===== src/rtl/uart_cmd_pkg.sv =====
// Shared constants and types for the UART command decoder and its TX-side peers.
package uart_cmd_pkg;

  localparam logic [7:0] CMD_RF_WR   = 8'hAA;
  localparam logic [7:0] CMD_RF_RD   = 8'hBB;
  localparam logic [7:0] CMD_ALU_OP  = 8'hCC;
  localparam logic [7:0] CMD_ALU_NOP = 8'hDD;

  // ALU operands are staged through two fixed register-file slots
  localparam int OPA_ADDR = 0;
  localparam int OPB_ADDR = 1;

  typedef enum logic [3:0] {
    S_IDLE,
    S_GET_ADDR,
    S_GET_DATA,
    S_GET_OPA,
    S_GET_OPB,
    S_GET_FUNC,
    S_ISSUE_WR,
    S_ISSUE_RD,
    S_ISSUE_A,
    S_ISSUE_B,
    S_ISSUE_ALU
  } state_t;

endpackage


===== src/rtl/cmd_timeout_counter.sv =====
// Inter-byte timeout counter: counts enabled cycles, expires at LIMIT-1.
// Clear has priority over enable, so a clear in the expiry cycle suppresses it.
module cmd_timeout_counter #(
  parameter int LIMIT = 4096
) (
  input  logic i_clk,
  input  logic i_rst_n,
  input  logic i_en,
  input  logic i_clr,
  output logic o_expire
);

  localparam int CW = (LIMIT > 1) ? $clog2(LIMIT) : 1;

  logic [CW-1:0] r_count;
  logic          w_at_limit;

  assign w_at_limit = (r_count == CW'(LIMIT - 1));
  assign o_expire   = i_en && !i_clr && w_at_limit;

  // count enabled cycles; restart from zero on clear or on expiry
  always_ff @(posedge i_clk or negedge i_rst_n) begin
    if (!i_rst_n) begin
      r_count <= '0;
    end else if (i_clr || o_expire) begin
      r_count <= '0;
    end else if (i_en) begin
      r_count <= r_count + CW'(1);
    end
  end

endmodule


===== src/rtl/uart_rx_cmd_decoder.sv =====
// Assembles UART byte frames into register-file and ALU requests.
//
// state        | meaning
// -------------+--------------------------------------------------
// S_IDLE       | waiting for an opcode byte
// S_GET_ADDR   | waiting for address byte (RF write / RF read)
// S_GET_DATA   | waiting for write-data byte
// S_GET_OPA    | waiting for ALU operand A
// S_GET_OPB    | waiting for ALU operand B
// S_GET_FUNC   | waiting for ALU function byte
// S_ISSUE_WR   | issuing RF write once downstream is free
// S_ISSUE_RD   | issuing RF read once downstream is free
// S_ISSUE_A    | writing operand A into its staging register
// S_ISSUE_B    | writing operand B into its staging register
// S_ISSUE_ALU  | issuing the ALU strobe
module uart_rx_cmd_decoder #(
  parameter int                 WIDTH          = 8,
  parameter int                 ADDR_WIDTH     = 4,
  parameter int                 FUNC_WIDTH     = 4,
  parameter int                 TIMEOUT_CYCLES = 4096,
  parameter logic [WIDTH-1:0]   CMD_RF_WR      = WIDTH'(uart_cmd_pkg::CMD_RF_WR),
  parameter logic [WIDTH-1:0]   CMD_RF_RD      = WIDTH'(uart_cmd_pkg::CMD_RF_RD),
  parameter logic [WIDTH-1:0]   CMD_ALU_OP     = WIDTH'(uart_cmd_pkg::CMD_ALU_OP),
  parameter logic [WIDTH-1:0]   CMD_ALU_NOP    = WIDTH'(uart_cmd_pkg::CMD_ALU_NOP)
) (
  input  logic                  i_clk,
  input  logic                  i_rst_n,
  input  logic [WIDTH-1:0]      i_rx_data,
  input  logic                  i_rx_valid,
  input  logic                  i_parity_error,
  input  logic                  i_stop_error,
  input  logic                  i_busy,
  output logic [ADDR_WIDTH-1:0] o_rf_addr,
  output logic [WIDTH-1:0]      o_rf_wr_data,
  output logic                  o_rf_wr_en,
  output logic                  o_rf_rd_en,
  output logic [FUNC_WIDTH-1:0] o_alu_func,
  output logic                  o_alu_en,
  output logic                  o_cmd_error,
  output logic                  o_overrun
);

  import uart_cmd_pkg::*;

  state_t                r_state;
  logic [WIDTH-1:0]      r_opcode;
  logic [ADDR_WIDTH-1:0] r_addr;
  logic [WIDTH-1:0]      r_data;
  logic [WIDTH-1:0]      r_opa;
  logic [WIDTH-1:0]      r_opb;
  logic [FUNC_WIDTH-1:0] r_func;

  logic w_in_get;
  logic w_in_issue;
  logic w_rx_bad;
  logic w_rx_ok;
  logic w_expire;

  assign w_in_get   = (r_state inside {S_GET_ADDR, S_GET_DATA, S_GET_OPA, S_GET_OPB, S_GET_FUNC});
  assign w_in_issue = (r_state inside {S_ISSUE_WR, S_ISSUE_RD, S_ISSUE_A, S_ISSUE_B, S_ISSUE_ALU});
  assign w_rx_bad   = i_rx_valid && (i_parity_error || i_stop_error);
  assign w_rx_ok    = i_rx_valid && !i_parity_error && !i_stop_error;

  // any arriving byte clears the timer, so a byte landing on the expiry cycle wins
  cmd_timeout_counter #(
    .LIMIT (TIMEOUT_CYCLES)
  ) u_timeout (
    .i_clk    (i_clk),
    .i_rst_n  (i_rst_n),
    .i_en     (w_in_get),
    .i_clr    (i_rx_valid || !w_in_get),
    .o_expire (w_expire)
  );

  // frame assembly, request issue and registered outputs
  always_ff @(posedge i_clk or negedge i_rst_n) begin
    if (!i_rst_n) begin
      r_state      <= S_IDLE;
      r_opcode     <= '0;
      r_addr       <= '0;
      r_data       <= '0;
      r_opa        <= '0;
      r_opb        <= '0;
      r_func       <= '0;
      o_rf_addr    <= '0;
      o_rf_wr_data <= '0;
      o_rf_wr_en   <= 1'b0;
      o_rf_rd_en   <= 1'b0;
      o_alu_func   <= '0;
      o_alu_en     <= 1'b0;
      o_cmd_error  <= 1'b0;
      o_overrun    <= 1'b0;
    end else begin
      o_rf_wr_en  <= 1'b0;
      o_rf_rd_en  <= 1'b0;
      o_alu_en    <= 1'b0;
      o_cmd_error <= 1'b0;
      o_overrun   <= 1'b0;

      if (w_in_get && (w_rx_bad || w_expire)) begin
        o_cmd_error <= 1'b1;
        r_state     <= S_IDLE;
      end else begin
        if (w_in_issue && i_rx_valid) begin
          o_overrun <= 1'b1;
        end

        case (r_state)
          S_IDLE: begin
            if (w_rx_bad) begin
              o_cmd_error <= 1'b1;
            end else if (w_rx_ok) begin
              r_opcode <= i_rx_data;
              if (i_rx_data == CMD_RF_WR || i_rx_data == CMD_RF_RD) begin
                r_state <= S_GET_ADDR;
              end else if (i_rx_data == CMD_ALU_OP) begin
                r_state <= S_GET_OPA;
              end else if (i_rx_data == CMD_ALU_NOP) begin
                r_state <= S_GET_FUNC;
              end else begin
                o_cmd_error <= 1'b1;
              end
            end
          end
          S_GET_ADDR: if (w_rx_ok) begin
            r_addr  <= i_rx_data[ADDR_WIDTH-1:0];
            r_state <= (r_opcode == CMD_RF_WR) ? S_GET_DATA : S_ISSUE_RD;
          end
          S_GET_DATA: if (w_rx_ok) begin
            r_data  <= i_rx_data;
            r_state <= S_ISSUE_WR;
          end
          S_GET_OPA: if (w_rx_ok) begin
            r_opa   <= i_rx_data;
            r_state <= S_GET_OPB;
          end
          S_GET_OPB: if (w_rx_ok) begin
            r_opb   <= i_rx_data;
            r_state <= S_GET_FUNC;
          end
          S_GET_FUNC: if (w_rx_ok) begin
            r_func  <= i_rx_data[FUNC_WIDTH-1:0];
            r_state <= (r_opcode == CMD_ALU_OP) ? S_ISSUE_A : S_ISSUE_ALU;
          end
          S_ISSUE_WR: if (!i_busy) begin
            o_rf_wr_en   <= 1'b1;
            o_rf_addr    <= r_addr;
            o_rf_wr_data <= r_data;
            r_state      <= S_IDLE;
          end
          S_ISSUE_RD: if (!i_busy) begin
            o_rf_rd_en <= 1'b1;
            o_rf_addr  <= r_addr;
            r_state    <= S_IDLE;
          end
          S_ISSUE_A: if (!i_busy) begin
            o_rf_wr_en   <= 1'b1;
            o_rf_addr    <= ADDR_WIDTH'(OPA_ADDR);
            o_rf_wr_data <= r_opa;
            r_state      <= S_ISSUE_B;
          end
          S_ISSUE_B: if (!i_busy) begin
            o_rf_wr_en   <= 1'b1;
            o_rf_addr    <= ADDR_WIDTH'(OPB_ADDR);
            o_rf_wr_data <= r_opb;
            r_state      <= S_ISSUE_ALU;
          end
          S_ISSUE_ALU: if (!i_busy) begin
            o_alu_en   <= 1'b1;
            o_alu_func <= r_func;
            r_state    <= S_IDLE;
          end
          default: r_state <= S_IDLE;
        endcase
      end
    end
  end

endmodule


===== config.mk =====
export PLATFORM = asap7
export DESIGN_NAME = uart_rx_cmd_decoder
export DESIGN_NICKNAME = d
export VERILOG_FILES = /design/src/rtl/uart_cmd_pkg.sv /design/src/rtl/cmd_timeout_counter.sv /design/src/rtl/uart_rx_cmd_decoder.sv
export SDC_FILE = /design/constraint.sdc
export NUM_CORES = 1
export LEC_CHECK = 0
export BUFFER_PORTS_ARGS = -buffer_cell BUFx4_ASAP7_75t_R
export CELL_PAD_IN_SITES_DETAIL_PLACEMENT = 1
export CELL_PAD_IN_SITES_GLOBAL_PLACEMENT = 2
export CORE_ASPECT_RATIO = 0.7
export CORE_MARGIN = 2
export CORE_UTILIZATION = 35
export CORNER = TC
export CTS_CLUSTER_DIAMETER = 25
export DETAILED_ROUTE_END_ITERATION = 6
export PLACE_DENSITY_LB_ADDON = 0.1
export SYNTH_ARGS = -nofsm -noshare
export SYNTH_HDL_FRONTEND = slang
export SYNTH_SLANG_ARGS = --single-unit

===== constraint.sdc =====
# times in ps, capacitances in fF
create_clock -name i_clk -period 670 [get_ports i_clk]
set_input_delay 100.5 -clock i_clk [delete_from_list [all_inputs] [get_ports i_clk]]
set_output_delay 100.5 -clock i_clk [all_outputs]
set_load 3 [all_outputs]

===== asap7_excerpts/config.mk =====
# From asap7/config.mk (excerpt)
# A value set with ?= is a default, which the design's own settings replace.
export DONT_USE_CELLS          = *x1p*_ASAP7* *xp*_ASAP7*
export DONT_USE_CELLS          += SDF* ICG*
export IO_PLACER_H             ?= M4
export IO_PLACER_V             ?= M5
export MIN_ROUTING_LAYER       ?= M2
export MIN_CLK_ROUTING_LAYER   ?= M4
export MAX_ROUTING_LAYER       ?= M7

===== asap7_excerpts/tech.lef =====
# From asap7/lef/asap7_tech_1x_201209.lef (excerpt)
LAYER M2
  TYPE ROUTING ;
  DIRECTION HORIZONTAL ;
  WIDTH 0.018 ;
  PITCH 0.045 0.036 ;
END M2
LAYER M3
  TYPE ROUTING ;
  DIRECTION VERTICAL ;
  PITCH 0.036 ;
  WIDTH 0.018 ;
END M3
LAYER M4
  TYPE ROUTING ;
  DIRECTION HORIZONTAL ;
  PITCH 0.048 ;
  WIDTH 0.024 ;
END M4
LAYER M5
  TYPE ROUTING ;
  DIRECTION VERTICAL ;
  PITCH 0.048 ;
  WIDTH 0.024 ;
END M5
LAYER M6
  TYPE ROUTING ;
  DIRECTION HORIZONTAL ;
  PITCH 0.064 ;
  WIDTH 0.032 ;
END M6
LAYER M7
  TYPE ROUTING ;
  DIRECTION VERTICAL ;
  PITCH 0.064 ;
  WIDTH 0.032 ;
  TYPE ROUTING ;
  DIRECTION VERTICAL ;
END M7
# From asap7/lef/asap7sc7p5t_28_R_1x_220121a.lef (excerpt)
SITE asap7sc7p5t
  CLASS CORE ;
  SIZE 0.054 BY 0.270 ;
END asap7sc7p5t

===== asap7_excerpts/setRC.tcl =====
# From asap7/setRC.tcl (excerpt)
# Resistance in kohm and capacitance in fF, per um of wire. Final timing uses extracted values instead.
set_layer_rc -layer M2 -resistance 4.62311E-02 -capacitance 1.84542E-01
set_layer_rc -layer M3 -resistance 3.63251E-02 -capacitance 1.53955E-01
set_layer_rc -layer M4 -resistance 2.03083E-02 -capacitance 1.89434E-01
set_layer_rc -layer M5 -resistance 1.93005E-02 -capacitance 1.71593E-01
set_layer_rc -layer M6 -resistance 1.18619E-02 -capacitance 1.76146E-01
set_layer_rc -layer M7 -resistance 1.25311E-02 -capacitance 1.47030E-01
set_wire_rc -signal -resistance 3.23151E-02 -capacitance 1.73323E-01
set_wire_rc -clock -resistance 5.13971E-02 -capacitance 1.44549E-01

===== asap7_excerpts/cells.lib =====
/* Parts of the Liberty data used for synthesis and timing (excerpt, values as in the source).
   Cells: for some kinds of gate, the type with the most instances after synthesis of the first run.
   Some cells of the worst setup path after synthesis of the first run are included. Some of that
   path's arcs have their delay table, in full. The other tables are samples, cut to their first
   index points. All files have the units and conditions of the first. Other cells, attributes and
   tables are omitted. */
/* asap7/lib/NLDM/asap7sc7p5t_INVBUF_RVT_TT_nldm_220122.lib.gz */
library (asap7sc7p5t_INVBUF_RVT_TT_nldm_211120) {
  delay_model : table_lookup;
  capacitive_load_unit (1,ff);
  leakage_power_unit : "1pW";
  time_unit : "1ps";
  voltage_unit : "1V";
  input_threshold_pct_fall : 50;
  input_threshold_pct_rise : 50;
  nom_temperature : 25;
  nom_voltage : 0.7;
  output_threshold_pct_fall : 50;
  output_threshold_pct_rise : 50;
  slew_lower_threshold_pct_fall : 10;
  slew_lower_threshold_pct_rise : 10;
  slew_upper_threshold_pct_fall : 90;
  slew_upper_threshold_pct_rise : 90;
  operating_conditions (PVT_0P7V_25C) {
    process : 1;
    temperature : 25;
    voltage : 0.7;
  }
  lu_table_template (delay_template_7x7_x1) {
    variable_1 : input_net_transition;
    variable_2 : total_output_net_capacitance;
  }
  cell (BUFx2_ASAP7_75t_R) {
    area : 0.0729;
    pin (Y) {
      direction : output;
      function : "A";
      max_capacitance : 92.16;
      timing () {
        related_pin : "A";
        timing_sense : positive_unate;
        timing_type : combinational;
        cell_rise (delay_template_7x7_x1) {
          index_1 ("5, 10, 20, 40, 80, 160, 320");
          index_2 ("1.44, 2.88, 5.76, 11.52, 23.04, 46.08, 92.16");
          values ( \
            "17.1391, 20.4947, 26.5415, 38.1179, 60.9729, 106.576, 197.685", \
            "18.9382, 22.2233, 28.3809, 39.8884, 62.7182, 108.327, 199.436", \
            "22.2077, 25.515, 31.5351, 43.0399, 65.9169, 111.526, 202.637", \
            "27.6291, 31.04, 37.1229, 48.6769, 71.4952, 117.088, 208.215", \
            "34.9755, 38.488, 44.615, 56.2311, 79.1033, 124.755, 215.846", \
            "44.65, 48.4698, 54.6971, 66.3408, 89.2373, 135.164, 226.117", \
            "56.8816, 61.3067, 67.9985, 79.7046, 102.412, 148.057, 239.265" \
          );
        }
      }
    }
    pin (A) {
      direction : input;
      capacitance : 0.534279;
      rise_capacitance : 0.534279;
      fall_capacitance : 0.53423;
    }
  }
}
/* asap7/lib/NLDM/asap7sc7p5t_OA_RVT_TT_nldm_211120.lib.gz */
library (asap7sc7p5t_OA_RVT_TT_nldm_211120) {
  cell (OA21x2_ASAP7_75t_R) {
    area : 0.10206;
    leakage_power () {
      value : 177.822;
    }
    pin (Y) {
      direction : output;
      function : "(A1 * B) + (A2 * B)";
      max_capacitance : 92.16;
    }
    pin (A1) {
      direction : input;
      capacitance : 0.554684;
      rise_capacitance : 0.547145;
      fall_capacitance : 0.554684;
    }
    pin (A2) {
      direction : input;
      capacitance : 0.584891;
      rise_capacitance : 0.583924;
      fall_capacitance : 0.584891;
    }
    pin (B) {
      direction : input;
      capacitance : 0.572654;
      rise_capacitance : 0.572654;
      fall_capacitance : 0.565111;
    }
  }
}
/* asap7/lib/NLDM/asap7sc7p5t_SEQ_RVT_TT_nldm_220123.lib */
library (asap7sc7p5t_SEQ_RVT_TT_nldm_220123) {
  power_lut_template (passive_power_template_7x1) {
    variable_1 : input_transition_time;
  }
  cell (DFFASRHQNx1_ASAP7_75t_R) {
    area : 0.37908;
    leakage_power () {
      value : 288.555;
    }
    pin (QN) {
      direction : output;
      function : "IQN";
      max_capacitance : 46.08;
    }
    pin (CLK) {
      direction : input;
      capacitance : 0.462899;
      rise_capacitance : 0.462899;
      fall_capacitance : 0.461096;
      internal_power () {
        when : "(!D * !RESETN * !SETN * !QN)";
        rise_power (passive_power_template_7x1) {
          index_1 ("5, 10, 20");
          values ( \
            "0.267014, 0.264108, 0.259228" \
          );
        }
      }
    }
    pin (D) {
      direction : input;
      capacitance : 0.561679;
      rise_capacitance : 0.561679;
      fall_capacitance : 0.558755;
    }
    pin (RESETN) {
      direction : input;
      capacitance : 0.73979;
      rise_capacitance : 0.73979;
      fall_capacitance : 0.737324;
    }
    pin (SETN) {
      direction : input;
      capacitance : 1.07945;
      rise_capacitance : 1.07724;
      fall_capacitance : 1.07945;
    }
    ff (IQN,IQNN) {
      clear : "!SETN";
      clocked_on : "CLK";
      next_state : "!D";
      preset : "!RESETN";
    }
  }
}
/* asap7/lib/NLDM/asap7sc7p5t_SIMPLE_RVT_TT_nldm_211120.lib.gz */
library (asap7sc7p5t_SIMPLE_RVT_TT_nldm_211120) {
  lu_table_template (delay_template_7x7_x1) {
    variable_1 : input_net_transition;
    variable_2 : total_output_net_capacitance;
  }
  cell (NAND2x1_ASAP7_75t_R) {
    area : 0.08748;
    leakage_power () {
      value : 91.2355;
    }
    pin (Y) {
      direction : output;
      function : "(!A) + (!B)";
      max_capacitance : 46.08;
      timing () {
        related_pin : "B";
        timing_sense : negative_unate;
        timing_type : combinational;
        cell_rise (delay_template_7x7_x1) {
          index_1 ("5, 10, 20, 40, 80, 160, 320");
          index_2 ("0.72, 1.44, 2.88, 5.76, 11.52, 23.04, 46.08");
          values ( \
            "8.419, 11.4826, 17.3441, 28.825, 51.5979, 97.0323, 187.847", \
            "10.162, 13.1686, 19.0423, 30.5922, 53.3917, 98.8044, 189.635", \
            "13.3084, 16.7799, 22.6515, 34.1504, 57.0868, 102.469, 193.251", \
            "17.7759, 22.5123, 29.8862, 41.8162, 64.6018, 110.272, 200.694", \
            "24.1527, 30.6965, 40.686, 55.8825, 79.3889, 124.63, 215.237", \
            "33.4962, 42.2914, 56.0224, 77.1194, 108.249, 155.287, 246.146", \
            "47.5216, 58.9688, 78.0247, 106.629, 149.89, 212.137, 307.112" \
          );
        }
      }
    }
    pin (A) {
      direction : input;
      capacitance : 0.990183;
      rise_capacitance : 0.990183;
      fall_capacitance : 0.953971;
    }
    pin (B) {
      direction : input;
      capacitance : 0.990331;
      rise_capacitance : 0.988843;
      fall_capacitance : 0.990331;
    }
  }
}

**After elaboration in Yosys (flattened, before gate mapping)**

Index checks and enable logic that the tools add are counted.

- Output and inout port bits: 21
- Register bits after elaboration: 77
- Logic and storage cells: 129

- Multiplexer cells: 42
- Bitwise logic cells: 3
- Reductions and logical operators: 35
- Eq/ne operators: 32
- Add/subtract/negate cells: 1

Operators with widths:

| cell | number |
|---|---|
| $mux 4 | 16 |
| $eq 8x8->1 const B | 6 |
| $pmux 4 s9 | 1 |
| $mux 12 | 2 |
| $mux 8 | 3 |
| $ne 3x2->1 const B | 8 |
| $pmux 8 s3 | 1 |
| $reduce_and 3->1 | 6 |
| $eq 4x3->1 const B | 4 |
| $mux 1 | 16 |
| $add 12x1->12 const B | 1 |
| $eq 12x12->1 const B | 1 |
| $eq 4x4->1 const B | 3 |
| $pmux 4 s3 | 1 |
| $reduce_and 11->1 | 1 |
| $reduce_and 5->1 | 2 |
| $reduce_bool 5->1 | 2 |
| $eq 4x2->1 const B | 2 |
| $ne 2x2->1 const B | 4 |
| $logic_and 1x1->1 | 7 |
| $ne 3x3->1 const B | 2 |
| $reduce_bool 3->1 | 2 |
| $reduce_or 3->1 | 2 |
| $logic_or 1x1->1 | 5 |
| 10 further kinds | 15 |

**Logic depth before layout (Yosys ltp)**

Gate-level depths: netlist of the first run.

- Depth in word-level cells: 11
- Mapped depth: 9

**Modules after synthesis**

Synthesis of the first run repeated with hierarchy kept, for this count alone.

- Cell total of the unflattened synthesis: 387
- Area, all modules: 57.620 sq um

Modules (own cells, without submodules):

| module | cells each | times used | area each (sq um) | seq. area each (sq um) |
|---|---|---|---|---|
| uart_rx_cmd_decoder | 328 | 1 | 48.143 | 24.640 |
| cmd_timeout_counter | 59 | 1 | 9.477 | 4.549 |

**Worst setup path after synthesis of the first run**

OpenSTA, ideal clock, no wires.

- Kind: input to register
- Start point: in i_rx_valid
- End point: reg r_opa[5]
- Required time: 651.1 ps
- Cell stages on the path: 7
- Arrival time: 288.6 ps
- Path slack: 362.6 ps
- Buffers on the path: 3
- Cell sequence: BUFx2 -> AND4x1 -> BUFx3 -> NAND2x1 -> BUFx2 -> NAND2x1 -> OA21x2

- Longest elaborated chain between the ends: 8
- Elaborated cells between the ends (all ways): 11
- Those cells by class: 1 x bitwise; 10 x reduce/logical

Ends and longest elaborated chain:

| element | line | RTL |
|---|---|---|
| start, declared | uart_rx_cmd_decoder.sv:29 | `input logic i_rx_valid,` |
| $logic_or 1x1->1 | uart_rx_cmd_decoder.sv:71 | `.i_clr (i_rx_valid \|\| !w_in_get),` |
| $logic_not 1->1 | cmd_timeout_counter.sv:19 | `assign o_expire = i_en && !i_clr && w_at_limit;` |
| $logic_and 1x1->1 (2 in series) | cmd_timeout_counter.sv:19 |  |
| $logic_or 1x1->1 | uart_rx_cmd_decoder.sv:100 | `if (w_in_get && (w_rx_bad \|\| w_expire)) begin` |
| $logic_and 1x1->1 | uart_rx_cmd_decoder.sv:100 |  |
| $not 1->1 (no line) | n/a |  |
| $reduce_and 3->1 (no line) * | n/a |  |
| end signal, assigned | uart_rx_cmd_decoder.sv:134 | `r_opa <= i_rx_data;` |
| end, declared | uart_rx_cmd_decoder.sv:49 | `logic [WIDTH-1:0] r_opa;` |

Every way passes the cells marked *; elsewhere a longest branch is shown, timed or not.
A chain may end at the register's enable or synchronous reset.

**Worst setup path in the final report of the first run**

- Start point: reg r_state[2]
- End point: reg o_rf_wr_data[5]

- Longest elaborated chain between the ends: 11
- Elaborated cells between the ends (all ways): 23
- Those cells by class: 11 x eq/ne; 1 x mux; 1 x bitwise; 10 x reduce/logical

Ends and longest elaborated chain:

| element | line | RTL |
|---|---|---|
| start, declared | uart_rx_cmd_decoder.sv:45 | `state_t r_state;` |
| start signal, assigned | uart_rx_cmd_decoder.sv:127 | `r_state <= (r_opcode == CMD_RF_WR) ? S_GET_DATA : S_ISSUE_RD;` |
| start signal, assigned | uart_rx_cmd_decoder.sv:143 | `r_state <= (r_opcode == CMD_ALU_OP) ? S_ISSUE_A : S_ISSUE_ALU;` |
| $eq 4x1->1, or another cell as far along | uart_rx_cmd_decoder.sv:59 | `assign w_in_get = (r_state inside {S_GET_ADDR, S_GET_DATA, S_GET_OPA, S_GET_OPB, S_GET_FUNC});` |
| $reduce_bool 5->1 | uart_rx_cmd_decoder.sv:59 |  |
| $logic_not 1->1 | uart_rx_cmd_decoder.sv:71 |  |
| $logic_or 1x1->1 | uart_rx_cmd_decoder.sv:71 |  |
| $logic_not 1->1 | cmd_timeout_counter.sv:19 |  |
| $logic_and 1x1->1 (2 in series) | cmd_timeout_counter.sv:19 |  |
| $logic_or 1x1->1 | uart_rx_cmd_decoder.sv:100 |  |
| $logic_and 1x1->1 | uart_rx_cmd_decoder.sv:100 |  |
| $not 1->1 (no line) | n/a |  |
| $reduce_and 5->1 (no line) | n/a |  |
| end signal, assigned | uart_rx_cmd_decoder.sv:148 | `o_rf_wr_data <= r_data;` |
| end signal, assigned | uart_rx_cmd_decoder.sv:159 | `o_rf_wr_data <= r_opa;` |
| end signal, assigned | uart_rx_cmd_decoder.sv:165 | `o_rf_wr_data <= r_opb;` |
| end, declared | uart_rx_cmd_decoder.sv:34 | `output logic [WIDTH-1:0] o_rf_wr_data,` |

Parallel ways exist; a longest one is shown, timed or not.

**The excerpt's cells in the synthesized netlist of the first run**

Instances and area:

| library cell | number | area of all instances (sq um) |
|---|---|---|
| DFFASRHQNx1 | 77 | 29.189 |
| NAND2x1 | 49 | 4.287 |
| OA21x2 | 48 | 4.899 |
| BUFx2 | 9 | 0.656 |
| types not in the excerpt (29) | 179 | 16.461 |
| all cells | 362 | 55.491 |

**Slew, load and delay along the worst setup path after synthesis of the first run**

OpenSTA, ideal clock, no wires.

- Kind: input to register
- Arrival at the input port: 100.5 ps

Arcs:

| library cell | timing arc | edge in and out | input slew (ps) | output load (fF) | cell delay (ps) | output arrival (ps) |
|---|---|---|---|---|---|---|
| BUFx2 | A->Y | rise->rise | 0.0 | 5.05 | 23.2 | 123.7 |
| AND4x1 | C->Y | rise->rise | 25.9 | 0.63 | 32.4 | 156.2 |
| BUFx3 | A->Y | rise->rise | 14.0 | 6.39 | 25.9 | 182.0 |
| NAND2x1 | B->Y | rise->fall | 22.8 | 6.48 | 29.0 | 211.0 |
| BUFx2 | A->Y | fall->fall | 44.1 | 6.66 | 41.2 | 252.2 |
| NAND2x1 | B->Y | fall->rise | 27.3 | 0.57 | 14.1 | 266.3 |
| OA21x2 | B->Y | rise->rise | 16.8 | 0.56 | 22.3 | 288.6 |

- Arrival time: 288.6 ps
- Required time: 651.1 ps
- Path slack: 362.6 ps

==> flow_results.xml, run 1 <==
<?xml version="1.0" encoding="UTF-8"?>
<metrics>
  <group name="run_status">
    <metric name="run_status" unit="">finished, final reports clean</metric>
  </group>
  <group name="timing">
    <metric name="share_of_the_clock_period_used_by_the_worst_path_after_layout" unit="">0.507</metric>
    <metric name="setup_viol_count_final" unit="">0</metric>
    <metric name="timing.fmax" unit="MHz">2940</metric>
    <metric name="worst_pin_slew" unit="ps">208</metric>
    <metric name="slew_headroom" unit="">0.351</metric>
    <metric name="worst_hold_margin" unit="ps">55.7</metric>
    <metric name="finalMaxSlewViolations" unit="">0</metric>
    <metric name="layout_min_cycle_time" unit="ps">340</metric>
    <metric name="setup-tns-final" unit="ps">0</metric>
    <metric name="grt_setup_unrepaired" unit="">false</metric>
    <metric name="timing_hold_violations_final" unit="">0</metric>
    <metric name="clock_skew" unit="ps">4.53</metric>
  </group>
  <group name="clock_tree">
    <metric name="cts_buffers" unit="">9</metric>
    <metric name="cts.sink_count" unit="">77</metric>
    <metric name="cts_tree" unit="">built</metric>
    <metric name="post_cts_hold_buffer_count" unit="">0</metric>
    <metric name="cts.reportedPaths.clkPinSlew" unit="ps">25</metric>
    <metric name="postCtsSetupRepairBufs" unit="">0</metric>
    <metric name="ctsHtreeMaxLevel" unit="">3</metric>
    <metric name="post_cts_resized" unit="">0</metric>
    <metric name="cts_root_buffer" unit="">BUFx4_ASAP7_75t_R</metric>
    <metric name="cts_buffer_depth" unit="">2</metric>
    <metric name="clkLatencyLatePin" unit="ps">65</metric>
  </group>
  <group name="global_route">
    <metric name="gr-total-overflow" unit="">0</metric>
    <metric name="grt_pass1_vias" unit="">3369</metric>
    <metric name="grt_start_max_net_pins" unit="">78</metric>
    <metric name="grt_first_pass_wirelength" unit="µm">1840</metric>
    <metric name="grt_use_total" unit="">0.0528</metric>
  </group>
  <group name="pwr">
    <metric name="vdd_ir_drop_max" unit="µV">1720</metric>
    <metric name="pwr_density_cell" unit="nW/µm²">8260</metric>
    <metric name="pwr-share-comb" unit="">0.381</metric>
    <metric name="internal-power" unit="µW">352</metric>
    <metric name="sw_frac_of_total" unit="">0.344</metric>
    <metric name="power_switching" unit="µW">184</metric>
    <metric name="clockPowerShare" unit="">0.173</metric>
    <metric name="total_leakage_power" unit="µW">0.0453</metric>
    <metric name="finalPower" unit="µW">536</metric>
    <metric name="power.sequential.fraction" unit="">0.446</metric>
  </group>
  <group name="routing">
    <metric name="detailedRoute.firstIterationViolations" unit="">85</metric>
    <metric name="detail_route.wl_per_cell" unit="µm">2.15</metric>
    <metric name="detailroute.wirelength.m3" unit="µm">485</metric>
    <metric name="totalWireLength" unit="µm">1180</metric>
    <metric name="firstDrtPassIters" unit="">3</metric>
    <metric name="final_antenna_net_count" unit="">0</metric>
    <metric name="route.layer.m2.wl" unit="µm">565</metric>
    <metric name="via_per_inst" unit="">6.71</metric>
    <metric name="num_vias" unit="">3677</metric>
    <metric name="wl_m4" unit="µm">102</metric>
    <metric name="number_of_remaining_drc_errors" unit="">0</metric>
  </group>
  <group name="placed_design">
    <metric name="placedCellCount" unit="">532</metric>
    <metric name="finalWeightedCongestion" unit="">0.550</metric>
    <metric name="dpl.hpwl" unit="µm">834</metric>
    <metric name="buffer_ports.inserted" unit="">34</metric>
  </group>
  <group name="setup_path">
    <metric name="worst-endpoint-arrival" unit="ps">386</metric>
    <metric name="worstPathCellList" unit="">NOR2x1 &gt; NAND2x1 &gt; AO21x1 &gt; OR2x2 &gt; INVx3 &gt; OA211x2 &gt; AOI21x1</metric>
    <metric name="slowest_stage" unit="">DFFASRHQNx1_ASAP7_75t_R</metric>
    <metric name="critical_path.max_fanout" unit="">14</metric>
    <metric name="crit_path_start_kind" unit="">flop</metric>
    <metric name="worstPathRequired" unit="ps">716</metric>
    <metric name="family_with_the_most_delay_on_the_worst_path" unit="">simple AND/OR/NAND/NOR gates</metric>
    <metric name="end_kind" unit="">flop</metric>
    <metric name="critical_path_buffer_and_inverter_count" unit="">1</metric>
    <metric name="timing_worst_setup_path_type" unit="">flop to flop</metric>
    <metric name="critical-path-max-stage-delay" unit="ps">103</metric>
  </group>
  <group name="yosys">
    <metric name="synth-seq-cells" unit="">77</metric>
    <metric name="postSynth.asyncResetShare" unit="">1.00</metric>
    <metric name="synthMostInstantiatedCell" unit="">DFFASRHQNx1_ASAP7_75t_R</metric>
    <metric name="synth_area_leaders" unit="">DFFASRHQNx1_ASAP7_75t_R, OA21x2_ASAP7_75t_R, NAND2x1_ASAP7_75t_R</metric>
    <metric name="synth_largest_type_area_fraction" unit="">0.526</metric>
    <metric name="postSynthCellCount" unit="">362</metric>
    <metric name="netlist-cell-type-count" unit="">33</metric>
    <metric name="synth.cell_area" unit="µm²">55.5</metric>
    <metric name="synth.cells.most_frequent" unit="">DFFASRHQNx1_ASAP7_75t_R, NAND2x1_ASAP7_75t_R, OA21x2_ASAP7_75t_R</metric>
    <metric name="ys.flop_type" unit="">DFFASRHQNx1_ASAP7_75t_R</metric>
    <metric name="register_area_share_after_synthesis" unit="">0.526</metric>
    <metric name="yosys_warnings" unit="">1</metric>
    <metric name="syn_area_per_cell" unit="µm²">0.153</metric>
    <metric name="synth.largest_area_cell" unit="">DFFASRHQNx1_ASAP7_75t_R</metric>
  </group>
  <group name="min_path">
    <metric name="min_path_type" unit="">flop to flop</metric>
  </group>
  <group name="final_layout">
    <metric name="post_route_cells_drive_above_1_share" unit="">0.311</metric>
    <metric name="finalNetCount" unit="">481</metric>
    <metric name="num-fill-cells" unit="">952</metric>
    <metric name="final_cells" unit="">548</metric>
    <metric name="syn_to_final_growth" unit="%">17.1</metric>
    <metric name="post-route-util" unit="">0.423</metric>
    <metric name="antenna_cells" unit="">0</metric>
  </group>
  <group name="floorplan">
    <metric name="die_area" unit="µm²">277</metric>
    <metric name="die-height" unit="µm">14.5</metric>
    <metric name="ios" unit="">35</metric>
    <metric name="coreArea" unit="µm²">153</metric>
    <metric name="die_w" unit="µm">19.0</metric>
    <metric name="initial_core_util" unit="">0.362</metric>
    <metric name="rows" unit="">38</metric>
  </group>
  <group name="run">
    <metric name="count_of_max_cap_constraint_violations" unit="">0</metric>
  </group>
</metrics>
routing by layer:
layer	GRT usage	share of wire	vias up
M7	0	0	-
M6	0	0	0
M5	0.0146	0.020	0
M4	0.0234	0.087	25
M3	0.0842	0.41	160
M2	0.139	0.48	2142
M1	-	-	1350
sequential cells by signal, indices dropped and copies added (netlist names):
register / count
u_timeout.r_count: 12
r_addr: 4
o_alu_en: 1
o_cmd_error: 1
o_rf_rd_en: 1
o_overrun: 1
o_alu_func: 4
r_data: 8
r_opb: 8
o_rf_wr_data: 8
r_opcode: 8
r_opa: 8
r_func: 4
o_rf_addr: 4
r_state: 4
o_rf_wr_en: 1
path summary, 6_finish.rpt:
kind / from / endpoint / slack (ps) / cells after the start
min reg2reg: o_rf_addr[3]$_DFFE_PN0P_ / o_rf_addr[3]$_DFFE_PN0P_ / 56 / 1
min in group asynchronous: i_rst_n / u_timeout.r_count[4]$_DFF_PN0_ / 56 / 1
max: r_state[2]$_DFFE_PN0P_ / o_rf_wr_data[5]$_DFFE_PN0P_ / 330 / 7
max in group asynchronous: i_rst_n / r_opcode[4]$_DFFE_PN0P_ / 554 / 1
max reg2reg: r_state[2]$_DFFE_PN0P_ / o_rf_wr_data[5]$_DFFE_PN0P_ / 330 / 7
min: o_rf_addr[3]$_DFFE_PN0P_ / o_rf_addr[3]$_DFFE_PN0P_ / 56 / 1
layout by cell type, fill, tap and decap left out, types with 2 or more instances in the layout:
master / n
BUFx10_ASAP7_75t_R: 2
AO21x1_ASAP7_75t_R: 16
DFFASRHQNx1_ASAP7_75t_R: 77
AND3x1_ASAP7_75t_R: 11
TIEHIx1_ASAP7_75t_R: 77
OR5x1_ASAP7_75t_R: 4
INVx4_ASAP7_75t_R: 4
OAI21x1_ASAP7_75t_R: 8
BUFx4_ASAP7_75t_R: 43
AND4x1_ASAP7_75t_R: 4
OA211x2_ASAP7_75t_R: 11
NOR2x1_ASAP7_75t_R: 9
OR3x1_ASAP7_75t_R: 11
AO221x1_ASAP7_75t_R: 2
OR4x1_ASAP7_75t_R: 5
OA22x2_ASAP7_75t_R: 8
AOI21x1_ASAP7_75t_R: 10
NAND2x1_ASAP7_75t_R: 49
INVx1_ASAP7_75t_R: 40
OR2x2_ASAP7_75t_R: 6
AND2x2_ASAP7_75t_R: 14
INVx3_ASAP7_75t_R: 2
XOR2x2_ASAP7_75t_R: 3
OA21x2_ASAP7_75t_R: 48
cell families (layout without fill, tap and decap cells):
| kind of cell | Yosys count | after routing | share of synthesized area |
|---|---|---|---|
| AOI/OAI and AO/OA | 106 | 106 | 0.210 |
| and+or+nand+nor | 117 | 117 | 0.195 |
| xor gates and xnor gates | 3 | 3 | 0.00867 |
| other | 1 | 77 | 0.000788 |
| buffers and inverters | 58 | 92 | 0.0589 |
| DFF | 77 | 77 | 0.526 |
metrics by stage:
step                worst slack [ps]  area (µm²)
global route                     313        65.0
finish                           330        65.0
global placement                 312        63.1
detailed placement               307        63.1
CTS                              328        65.0
floorplan                        363        58.8
cell type report:
cell class,instances,area (µm²),share of cell area
tie cells,77,3.37,0.0518
repair buffers,34,3.47,0.0534
flip-flops and latches,77,29.2,0.449
well taps,76,2.22,0.0341
clock buffers,12,1.50,0.0231
clock inverters,4,0.335,0.00516
multi-input cells,226,23.0,0.354
inverters,42,1.91,0.0294
power by group through the flow:
stage                     Sequential, µW  Combinational, µW  Clock (µW)
after floorplan                      231                174           0
after global placement               244                205           0
after detailed placement             244                205           0
after CTS                            240                206        95.9
after global routing                 242                216         100
final                                239                204        93.0
Note: power is estimated with default switching activity, not from simulation.
==> run 2, diff against run 1 <==
- ABC_AREA: default -> 1
- clock period: 670 -> 340 ps (I/O delays scaled with it)
==> run 2 against run 1 <==
- synthesized cell count is 22% higher
- final cell count is 17% higher
- clock skew is 0.27 ps lower
- sequential share of layout area is 4.1 points lower
- combinational power is 150% higher
- critical path depth is 1 higher
- clock power is 100% higher
- synthesized area is 11% higher
- first-iteration DRC count is 11% lower
- worst setup slack worse by 290 ps
- via count is 6.1% higher
- critical endpoint is now o_rf_wr_data[4]$_DFFE_PN0P_
- largest cell class unchanged
==> flow_results.xml, run 2 <==
<?xml version="1.0" encoding="UTF-8"?>
<metrics>
  <group name="yosys">
    <metric name="syn_area_per_cell" unit="µm²">0.139</metric>
    <metric name="synth.cells.most_frequent" unit="">DFFASRHQNx1_ASAP7_75t_R, INVx1_ASAP7_75t_R, NOR2x1_ASAP7_75t_R</metric>
    <metric name="register_area_share_after_synthesis" unit="">0.476</metric>
    <metric name="post_synth_xor_area_fraction" unit="">0.00261</metric>
    <metric name="synth-seq-cells" unit="">77</metric>
    <metric name="netlist-cell-type-count" unit="">29</metric>
    <metric name="synth_largest_type_area_fraction" unit="">0.476</metric>
    <metric name="synth.largest_area_cell" unit="">DFFASRHQNx1_ASAP7_75t_R</metric>
    <metric name="synth_area_leaders" unit="">DFFASRHQNx1_ASAP7_75t_R, NOR2x1_ASAP7_75t_R, AO21x1_ASAP7_75t_R</metric>
    <metric name="synth_comb_area_leader" unit="">simple AND/OR/NAND/NOR gates</metric>
    <metric name="postSynth.asyncResetShare" unit="">1.00</metric>
    <metric name="post_synth_and_or_nand_nor_area_fraction" unit="">0.271</metric>
    <metric name="synth-adder-area-share" unit="">0</metric>
    <metric name="synth-compound-area-share" unit="">0.168</metric>
    <metric name="synth.cell_area" unit="µm²">61.4</metric>
    <metric name="yosys_warnings" unit="">1</metric>
    <metric name="ys.flop_type" unit="">DFFASRHQNx1_ASAP7_75t_R</metric>
    <metric name="postSynthCellCount" unit="">441</metric>
  </group>
  <group name="routing">
    <metric name="detail_route.wl_per_cell" unit="µm">1.95</metric>
    <metric name="totalWireLength" unit="µm">1250</metric>
    <metric name="num_vias" unit="">3900</metric>
    <metric name="detailedRoute.firstIterationViolations" unit="">76</metric>
    <metric name="firstDrtPassIters" unit="">2</metric>
    <metric name="final_antenna_net_count" unit="">0</metric>
    <metric name="number_of_remaining_drc_errors" unit="">0</metric>
    <metric name="via_per_inst" unit="">6.08</metric>
  </group>
  <group name="setup_path">
    <metric name="crit_path_start" unit="">r_state[3]$_DFFE_PN0P_</metric>
    <metric name="critical_path.max_fanout" unit="">17</metric>
    <metric name="critical_path.endpoint" unit="">o_rf_wr_data[4]$_DFFE_PN0P_</metric>
    <metric name="crit_path_start_kind" unit="">flop</metric>
    <metric name="worstPathRequired" unit="ps">385</metric>
    <metric name="end_kind" unit="">flop</metric>
    <metric name="crit-reg2reg-launch" unit="">r_state[3]$_DFFE_PN0P_</metric>
    <metric name="timing_worst_setup_path_type" unit="">flop to flop</metric>
    <metric name="worstRegToRegCells" unit="">8</metric>
    <metric name="critical_path.reg2reg.endpoint" unit="">o_rf_wr_data[4]$_DFFE_PN0P_</metric>
    <metric name="reg2reg_slack" unit="ps">39</metric>
    <metric name="worst-endpoint-arrival" unit="ps">346</metric>
  </group>
  <group name="clock_tree">
    <metric name="cts_root_buffer" unit="">BUFx4_ASAP7_75t_R</metric>
    <metric name="cts_buffer_depth" unit="">2</metric>
    <metric name="cts_buffers" unit="">9</metric>
    <metric name="cts_tree" unit="">built</metric>
    <metric name="ctsHtreeMaxLevel" unit="">3</metric>
    <metric name="cts.reportedPaths.clkPinSlew" unit="ps">24</metric>
    <metric name="post_cts_hold_buffer_count" unit="">0</metric>
    <metric name="postCtsSetupRepairBufs" unit="">0</metric>
    <metric name="post_cts_resized" unit="">0</metric>
    <metric name="cts.sink_count" unit="">77</metric>
    <metric name="clkLatencyLatePin" unit="ps">64</metric>
  </group>
  <group name="floorplan">
    <metric name="die_w" unit="µm">19.8</metric>
    <metric name="coreArea" unit="µm²">170</metric>
    <metric name="die_area" unit="µm²">299</metric>
    <metric name="initial_core_util" unit="">0.360</metric>
    <metric name="ios" unit="">35</metric>
    <metric name="die-height" unit="µm">15.1</metric>
    <metric name="rows" unit="">40</metric>
  </group>
  <group name="timing">
    <metric name="worst_pin_slew" unit="ps">220</metric>
    <metric name="timing_hold_violations_final" unit="">0</metric>
    <metric name="timing.fmax" unit="MHz">3320</metric>
    <metric name="slew_headroom" unit="">0.314</metric>
    <metric name="grt_setup_unrepaired" unit="">false</metric>
    <metric name="clock_skew" unit="ps">4.27</metric>
    <metric name="layout_min_cycle_time" unit="ps">301</metric>
    <metric name="setup_viol_count_final" unit="">0</metric>
    <metric name="setup-tns-final" unit="ps">0</metric>
    <metric name="finalMaxSlewViolations" unit="">0</metric>
    <metric name="share_of_the_clock_period_used_by_the_worst_path_after_layout" unit="">0.887</metric>
  </group>
  <group name="final_layout">
    <metric name="layout_common_cells" unit="">INVx1_ASAP7_75t_R, DFFASRHQNx1_ASAP7_75t_R, TIEHIx1_ASAP7_75t_R, NOR2x1_ASAP7_75t_R, AO21x1_ASAP7_75t_R</metric>
    <metric name="postLayoutCellArea" unit="µm²">71.5</metric>
    <metric name="largest_register_ff_count" unit="">12</metric>
    <metric name="register_bank_with_the_most_flops" unit="">u_timeout.r_count</metric>
    <metric name="syn_to_final_growth" unit="%">16.5</metric>
    <metric name="post_route_cells_drive_above_1_share" unit="">0.168</metric>
    <metric name="finalNetCount" unit="">570</metric>
    <metric name="antenna_cells" unit="">0</metric>
  </group>
  <group name="global_route">
    <metric name="globalRoute.busiestLayer" unit="">M2</metric>
    <metric name="grt_pass1_vias" unit="">3829</metric>
    <metric name="grtUsagem2" unit="">0.129</metric>
    <metric name="m4_usage" unit="">0.0216</metric>
    <metric name="m3_demand_to_capacity_share_in_global_routing" unit="">0.0973</metric>
    <metric name="grt_first_pass_wirelength" unit="µm">2030</metric>
    <metric name="gr-total-overflow" unit="">0</metric>
    <metric name="grt_use_total" unit="">0.0531</metric>
    <metric name="grt_start_max_net_pins" unit="">78</metric>
  </group>
  <group name="pwr">
    <metric name="vdd_ir_drop_max" unit="µV">3490</metric>
    <metric name="total_leakage_power" unit="µW">0.0452</metric>
    <metric name="pwr_density_cell" unit="nW/µm²">16000</metric>
  </group>
  <group name="run">
    <metric name="count_of_max_cap_constraint_violations" unit="">0</metric>
  </group>
  <group name="placed_design">
    <metric name="buffer_ports.inserted" unit="">34</metric>
    <metric name="area_post_placement" unit="µm²">69.6</metric>
    <metric name="finalWeightedCongestion" unit="">0.558</metric>
    <metric name="dpl.hpwl" unit="µm">925</metric>
  </group>
  <group name="min_path">
    <metric name="min_path_type" unit="">input port to asynchronous set/reset pin</metric>
  </group>
  <group name="run_status">
    <metric name="run_status" unit="">finished, final reports clean</metric>
  </group>
</metrics>
[run 2: cells by family (layout without fill, tap and decap cells)]
logic type,Yosys count,in the layout
simple gates,171,171
compound gates,98,98
buf+inv,93,137
flops,77,77
other cells,1,77
xor+xnor,1,1
[run 2: worst min-delay path by stage]
stage               slack (ps)                              end                            start
finish                      13              o_overrun$_DFF_PN0_                          i_rst_n
global route                11            r_data[7]$_DFFE_PN0P_                     i_rx_data[7]
CTS                         13            r_data[7]$_DFFE_PN0P_                     i_rx_data[7]
detailed placement          60  u_timeout.r_count[11]$_DFF_PN0_  u_timeout.r_count[11]$_DFF_PN0_
global placement            60  u_timeout.r_count[11]$_DFF_PN0_  u_timeout.r_count[11]$_DFF_PN0_
floorplan                   30               o_alu_en$_DFF_PN0_                          i_rst_n
[run 2: per-layer routing]
layer / part of all wire / vias to the layer above / wire length (µm)
M1: - / 1532 / -
M2: 0.46 / 2222 / 573
M3: 0.45 / 117 / 565
M4: 0.066 / 29 / 82
M5: 0.021 / 0 / 26
M6: 0 / 0 / 0
M7: 0 / - / 0
[run 2: report_power, final]
group	total [µW]	switching (µW)	leakage, µW	internal, µW
clock network	188	93.4	0.00234	94.5
registers	447	64.8	0.0129	383
logic	506	292	0.0300	214
[run 2: cell type report]
cell class | count | area (µm²)
Clock inverter | 2 | 0.160
Tie cell | 77 | 3.37
Sequential cell | 77 | 29.2
Fill cell | 1084 | 98.8
Timing Repair Buffer | 39 | 3.97
Multi-Input combinational cell | 270 | 27.1
Inverter | 82 | 3.67
Clock buffer | 14 | 1.72
Tap cell | 80 | 2.33
[run 2: per-stage QoR]
step,util,instances,setup WS [ps],hold WS [ps],power [µW]
2_1_floorplan,-,517,78.7,29.8,864
3_3_place_gp,0.409,625,43.0,59.6,963
3_5_place_dp,0.409,625,38.3,60.2,966
4_1_cts,0.420,641,40.4,13.1,1150
5_1_grt,0.420,641,25.7,11.1,1190
6_report,0.420,641,38.6,13.0,1140
[run 2: critical path, cell delays in order, from the launching register on]
cell	delay, ps
DFFASRHQNx1_ASAP7_75t_R	94
INVx3_ASAP7_75t_R	19
NOR2x2_ASAP7_75t_R	21
NAND2x2_ASAP7_75t_R	25
AO21x2_ASAP7_75t_R	34
AO21x1_ASAP7_75t_R	24
BUFx6f_ASAP7_75t_R	30
NAND2x1_ASAP7_75t_R	17
OAI21x1_ASAP7_75t_R	10
==> run 3, diff against run 2 <==
- RECOVER_POWER: default -> 25
==> run 3 against run 2 <==
- the flow now finishes with violations (max-slew violations)
- cell area hardly changed
- global-route usage did not move
- clock-buffer cell count did not move
- via count is the same
- first-iteration DRC count did not move
- critical path depth unchanged
- wire length unchanged
- register-to-register slack hardly changed
- final cell count is the same
- clock skew stayed put
- critical path type unchanged
==> flow_results.xml, run 3 (synthesis gave the netlist of run 2 again) <==
<?xml version="1.0" encoding="UTF-8"?>
<metrics>
  <group name="timing">
    <metric name="setup_viol_count_final" unit="">0</metric>
    <metric name="clock_skew" unit="ps">4.27</metric>
    <metric name="final_critical_path_setup_slack" unit="ps">38.6</metric>
    <metric name="slew_headroom" unit="">-0.154</metric>
    <metric name="timing_hold_violations_final" unit="">0</metric>
    <metric name="layout_min_cycle_time" unit="ps">301</metric>
    <metric name="finalMaxSlewViolations" unit="">78</metric>
    <metric name="worst_pin_slew" unit="ps">369</metric>
    <metric name="timing.fmax" unit="MHz">3320</metric>
    <metric name="grt_setup_unrepaired" unit="">false</metric>
    <metric name="worst_hold_margin" unit="ps">16.1</metric>
    <metric name="setup-tns-final" unit="ps">0</metric>
    <metric name="share_of_the_clock_period_used_by_the_worst_path_after_layout" unit="">0.887</metric>
  </group>
  <group name="placed_design">
    <metric name="pre_cts_slack" unit="ps">38.3</metric>
    <metric name="area_post_placement" unit="µm²">69.6</metric>
    <metric name="dpl.hpwl" unit="µm">925</metric>
    <metric name="buffer_ports.inserted" unit="">34</metric>
    <metric name="finalWeightedCongestion" unit="">0.558</metric>
  </group>
  <group name="clock_tree">
    <metric name="cts.sink_count" unit="">77</metric>
    <metric name="ctsHtreeMaxLevel" unit="">3</metric>
    <metric name="clkLatencyLatePin" unit="ps">64</metric>
    <metric name="post_cts_resized" unit="">0</metric>
    <metric name="post_cts_hold_buffer_count" unit="">0</metric>
    <metric name="cts_buffers" unit="">9</metric>
    <metric name="cts_tree" unit="">built</metric>
    <metric name="cts_root_buffer" unit="">BUFx4_ASAP7_75t_R</metric>
    <metric name="cts_buffer_depth" unit="">2</metric>
    <metric name="cts.reportedPaths.clkPinSlew" unit="ps">25</metric>
    <metric name="postCtsSetupRepairBufs" unit="">0</metric>
  </group>
  <group name="global_route">
    <metric name="grt_first_pass_wirelength" unit="µm">2030</metric>
    <metric name="grt_use_total" unit="">0.0531</metric>
    <metric name="grt_pass1_vias" unit="">3829</metric>
    <metric name="gr-total-overflow" unit="">0</metric>
    <metric name="grt_start_max_net_pins" unit="">78</metric>
  </group>
  <group name="setup_path">
    <metric name="crit_path_start" unit="">r_state[3]$_DFFE_PN0P_</metric>
    <metric name="timing_worst_setup_path_type" unit="">flop to flop</metric>
    <metric name="end_kind" unit="">flop</metric>
    <metric name="worst-endpoint-arrival" unit="ps">346</metric>
    <metric name="crit_path_start_kind" unit="">flop</metric>
    <metric name="crit-reg2reg-launch" unit="">r_state[3]$_DFFE_PN0P_</metric>
    <metric name="critical_path.max_fanout" unit="">17</metric>
    <metric name="worstPathRequired" unit="ps">385</metric>
  </group>
  <group name="routing">
    <metric name="totalWireLength" unit="µm">1250</metric>
    <metric name="firstDrtPassIters" unit="">2</metric>
    <metric name="via_per_inst" unit="">6.08</metric>
    <metric name="num_vias" unit="">3900</metric>
    <metric name="detailedRoute.firstIterationViolations" unit="">76</metric>
    <metric name="detail_route.wl_per_cell" unit="µm">1.95</metric>
    <metric name="final_antenna_net_count" unit="">0</metric>
    <metric name="number_of_remaining_drc_errors" unit="">0</metric>
  </group>
  <group name="pwr">
    <metric name="pwr_density_cell" unit="nW/µm²">16000</metric>
    <metric name="total_leakage_power" unit="µW">0.0452</metric>
    <metric name="vdd_ir_drop_max" unit="µV">3440</metric>
    <metric name="finalPower" unit="µW">1140</metric>
  </group>
  <group name="floorplan">
    <metric name="initial_core_util" unit="">0.360</metric>
    <metric name="die_area" unit="µm²">299</metric>
    <metric name="ios" unit="">35</metric>
    <metric name="die-height" unit="µm">15.1</metric>
    <metric name="die_w" unit="µm">19.8</metric>
    <metric name="rows" unit="">40</metric>
    <metric name="coreArea" unit="µm²">170</metric>
  </group>
  <group name="final_layout">
    <metric name="layout_common_cells" unit="">INVx1_ASAP7_75t_R, DFFASRHQNx1_ASAP7_75t_R, TIEHIx1_ASAP7_75t_R, NOR2x1_ASAP7_75t_R, AO21x1_ASAP7_75t_R</metric>
    <metric name="finalNetCount" unit="">570</metric>
    <metric name="largest_register_ff_count" unit="">12</metric>
    <metric name="syn_to_final_growth" unit="%">16.5</metric>
    <metric name="postLayoutCellArea" unit="µm²">71.5</metric>
    <metric name="antenna_cells" unit="">0</metric>
    <metric name="register_bank_with_the_most_flops" unit="">u_timeout.r_count</metric>
    <metric name="post_route_cells_drive_above_1_share" unit="">0.168</metric>
  </group>
  <group name="run_status">
    <metric name="run_status" unit="">finished, violations left</metric>
    <metric name="violated_checks" unit="">max-slew violations</metric>
  </group>
  <group name="min_path">
    <metric name="min_path_type" unit="">input port to flop</metric>
    <metric name="hold_path_origin" unit="">i_rx_data[7]</metric>
  </group>
  <group name="run">
    <metric name="count_of_max_cap_constraint_violations" unit="">0</metric>
  </group>
</metrics>
-- run 3: changes by cell type in the layout (fill, tap and decap cells not counted) --
cell,change
BUFx2_ASAP7_75t_R,+1
BUFx4_ASAP7_75t_R,-1
-- run 3: worst paths after layout --
| path | end | slack (ps) | cells after the start |
|---|---|---|---|
| max reg2reg | o_rf_wr_data[4]$_DFFE_PN0P_ | 39 | 8 |
| max in group asynchronous | o_rf_wr_data[7]$_DFFE_PN0P_ | 209 | 1 |
| min reg2reg | u_timeout.r_count[11]$_DFF_PN0_ | 60 | 1 |
| max | o_rf_wr_data[4]$_DFFE_PN0P_ | 39 | 8 |
| min | r_data[7]$_DFFE_PN0P_ | 16 | 2 |
| min in group asynchronous | o_overrun$_DFF_PN0_ | 54 | 1 |
-- run 3: per-layer routing --
layer | global-route usage | vias to the layer above | share of wire | wire length (µm)
M4 | 0.0216 | 29 | 0.066 | 82
M6 | 0 | 0 | 0 | 0
M1 | - | 1532 | - | -
M5 | 0.0135 | 0 | 0.021 | 26
M7 | 0 | - | 0 | 0
M2 | 0.129 | 2222 | 0.46 | 573
M3 | 0.0973 | 117 | 0.45 | 565
-- run 3: final cells by class --
class / count / area, µm²
fillers: 1083 / 98.8
flip-flops and latches: 77 / 29.2
multi-input cells: 270 / 27.1
repair buffers: 39 / 3.94
inverters: 82 / 3.67
tie cells: 77 / 3.37
well taps: 80 / 2.33
clock buffers: 14 / 1.72
clock inverters: 2 / 0.160
-- run 3: through the flow --
stage	cells	util
global placement	625	0.409
finish	641	0.420
CTS	641	0.420
floorplan	517	-
detailed placement	625	0.409
global route	641	0.420
-- run 3: report_power, final --
part           leakage (µW)  switching [µW]  internal [µW]
combinational        0.0300             292            213
sequential           0.0129            64.8            383
clock               0.00234            93.4           94.5
total                0.0452             450            691
-- run 3: critical path, stage by stage, from the launching register on --
cell,delay [ps]
DFFASRHQNx1_ASAP7_75t_R,94
INVx3_ASAP7_75t_R,19
NOR2x2_ASAP7_75t_R,21
NAND2x2_ASAP7_75t_R,25
AO21x2_ASAP7_75t_R,34
AO21x1_ASAP7_75t_R,24
BUFx6f_ASAP7_75t_R,30
NAND2x1_ASAP7_75t_R,17
OAI21x1_ASAP7_75t_R,10
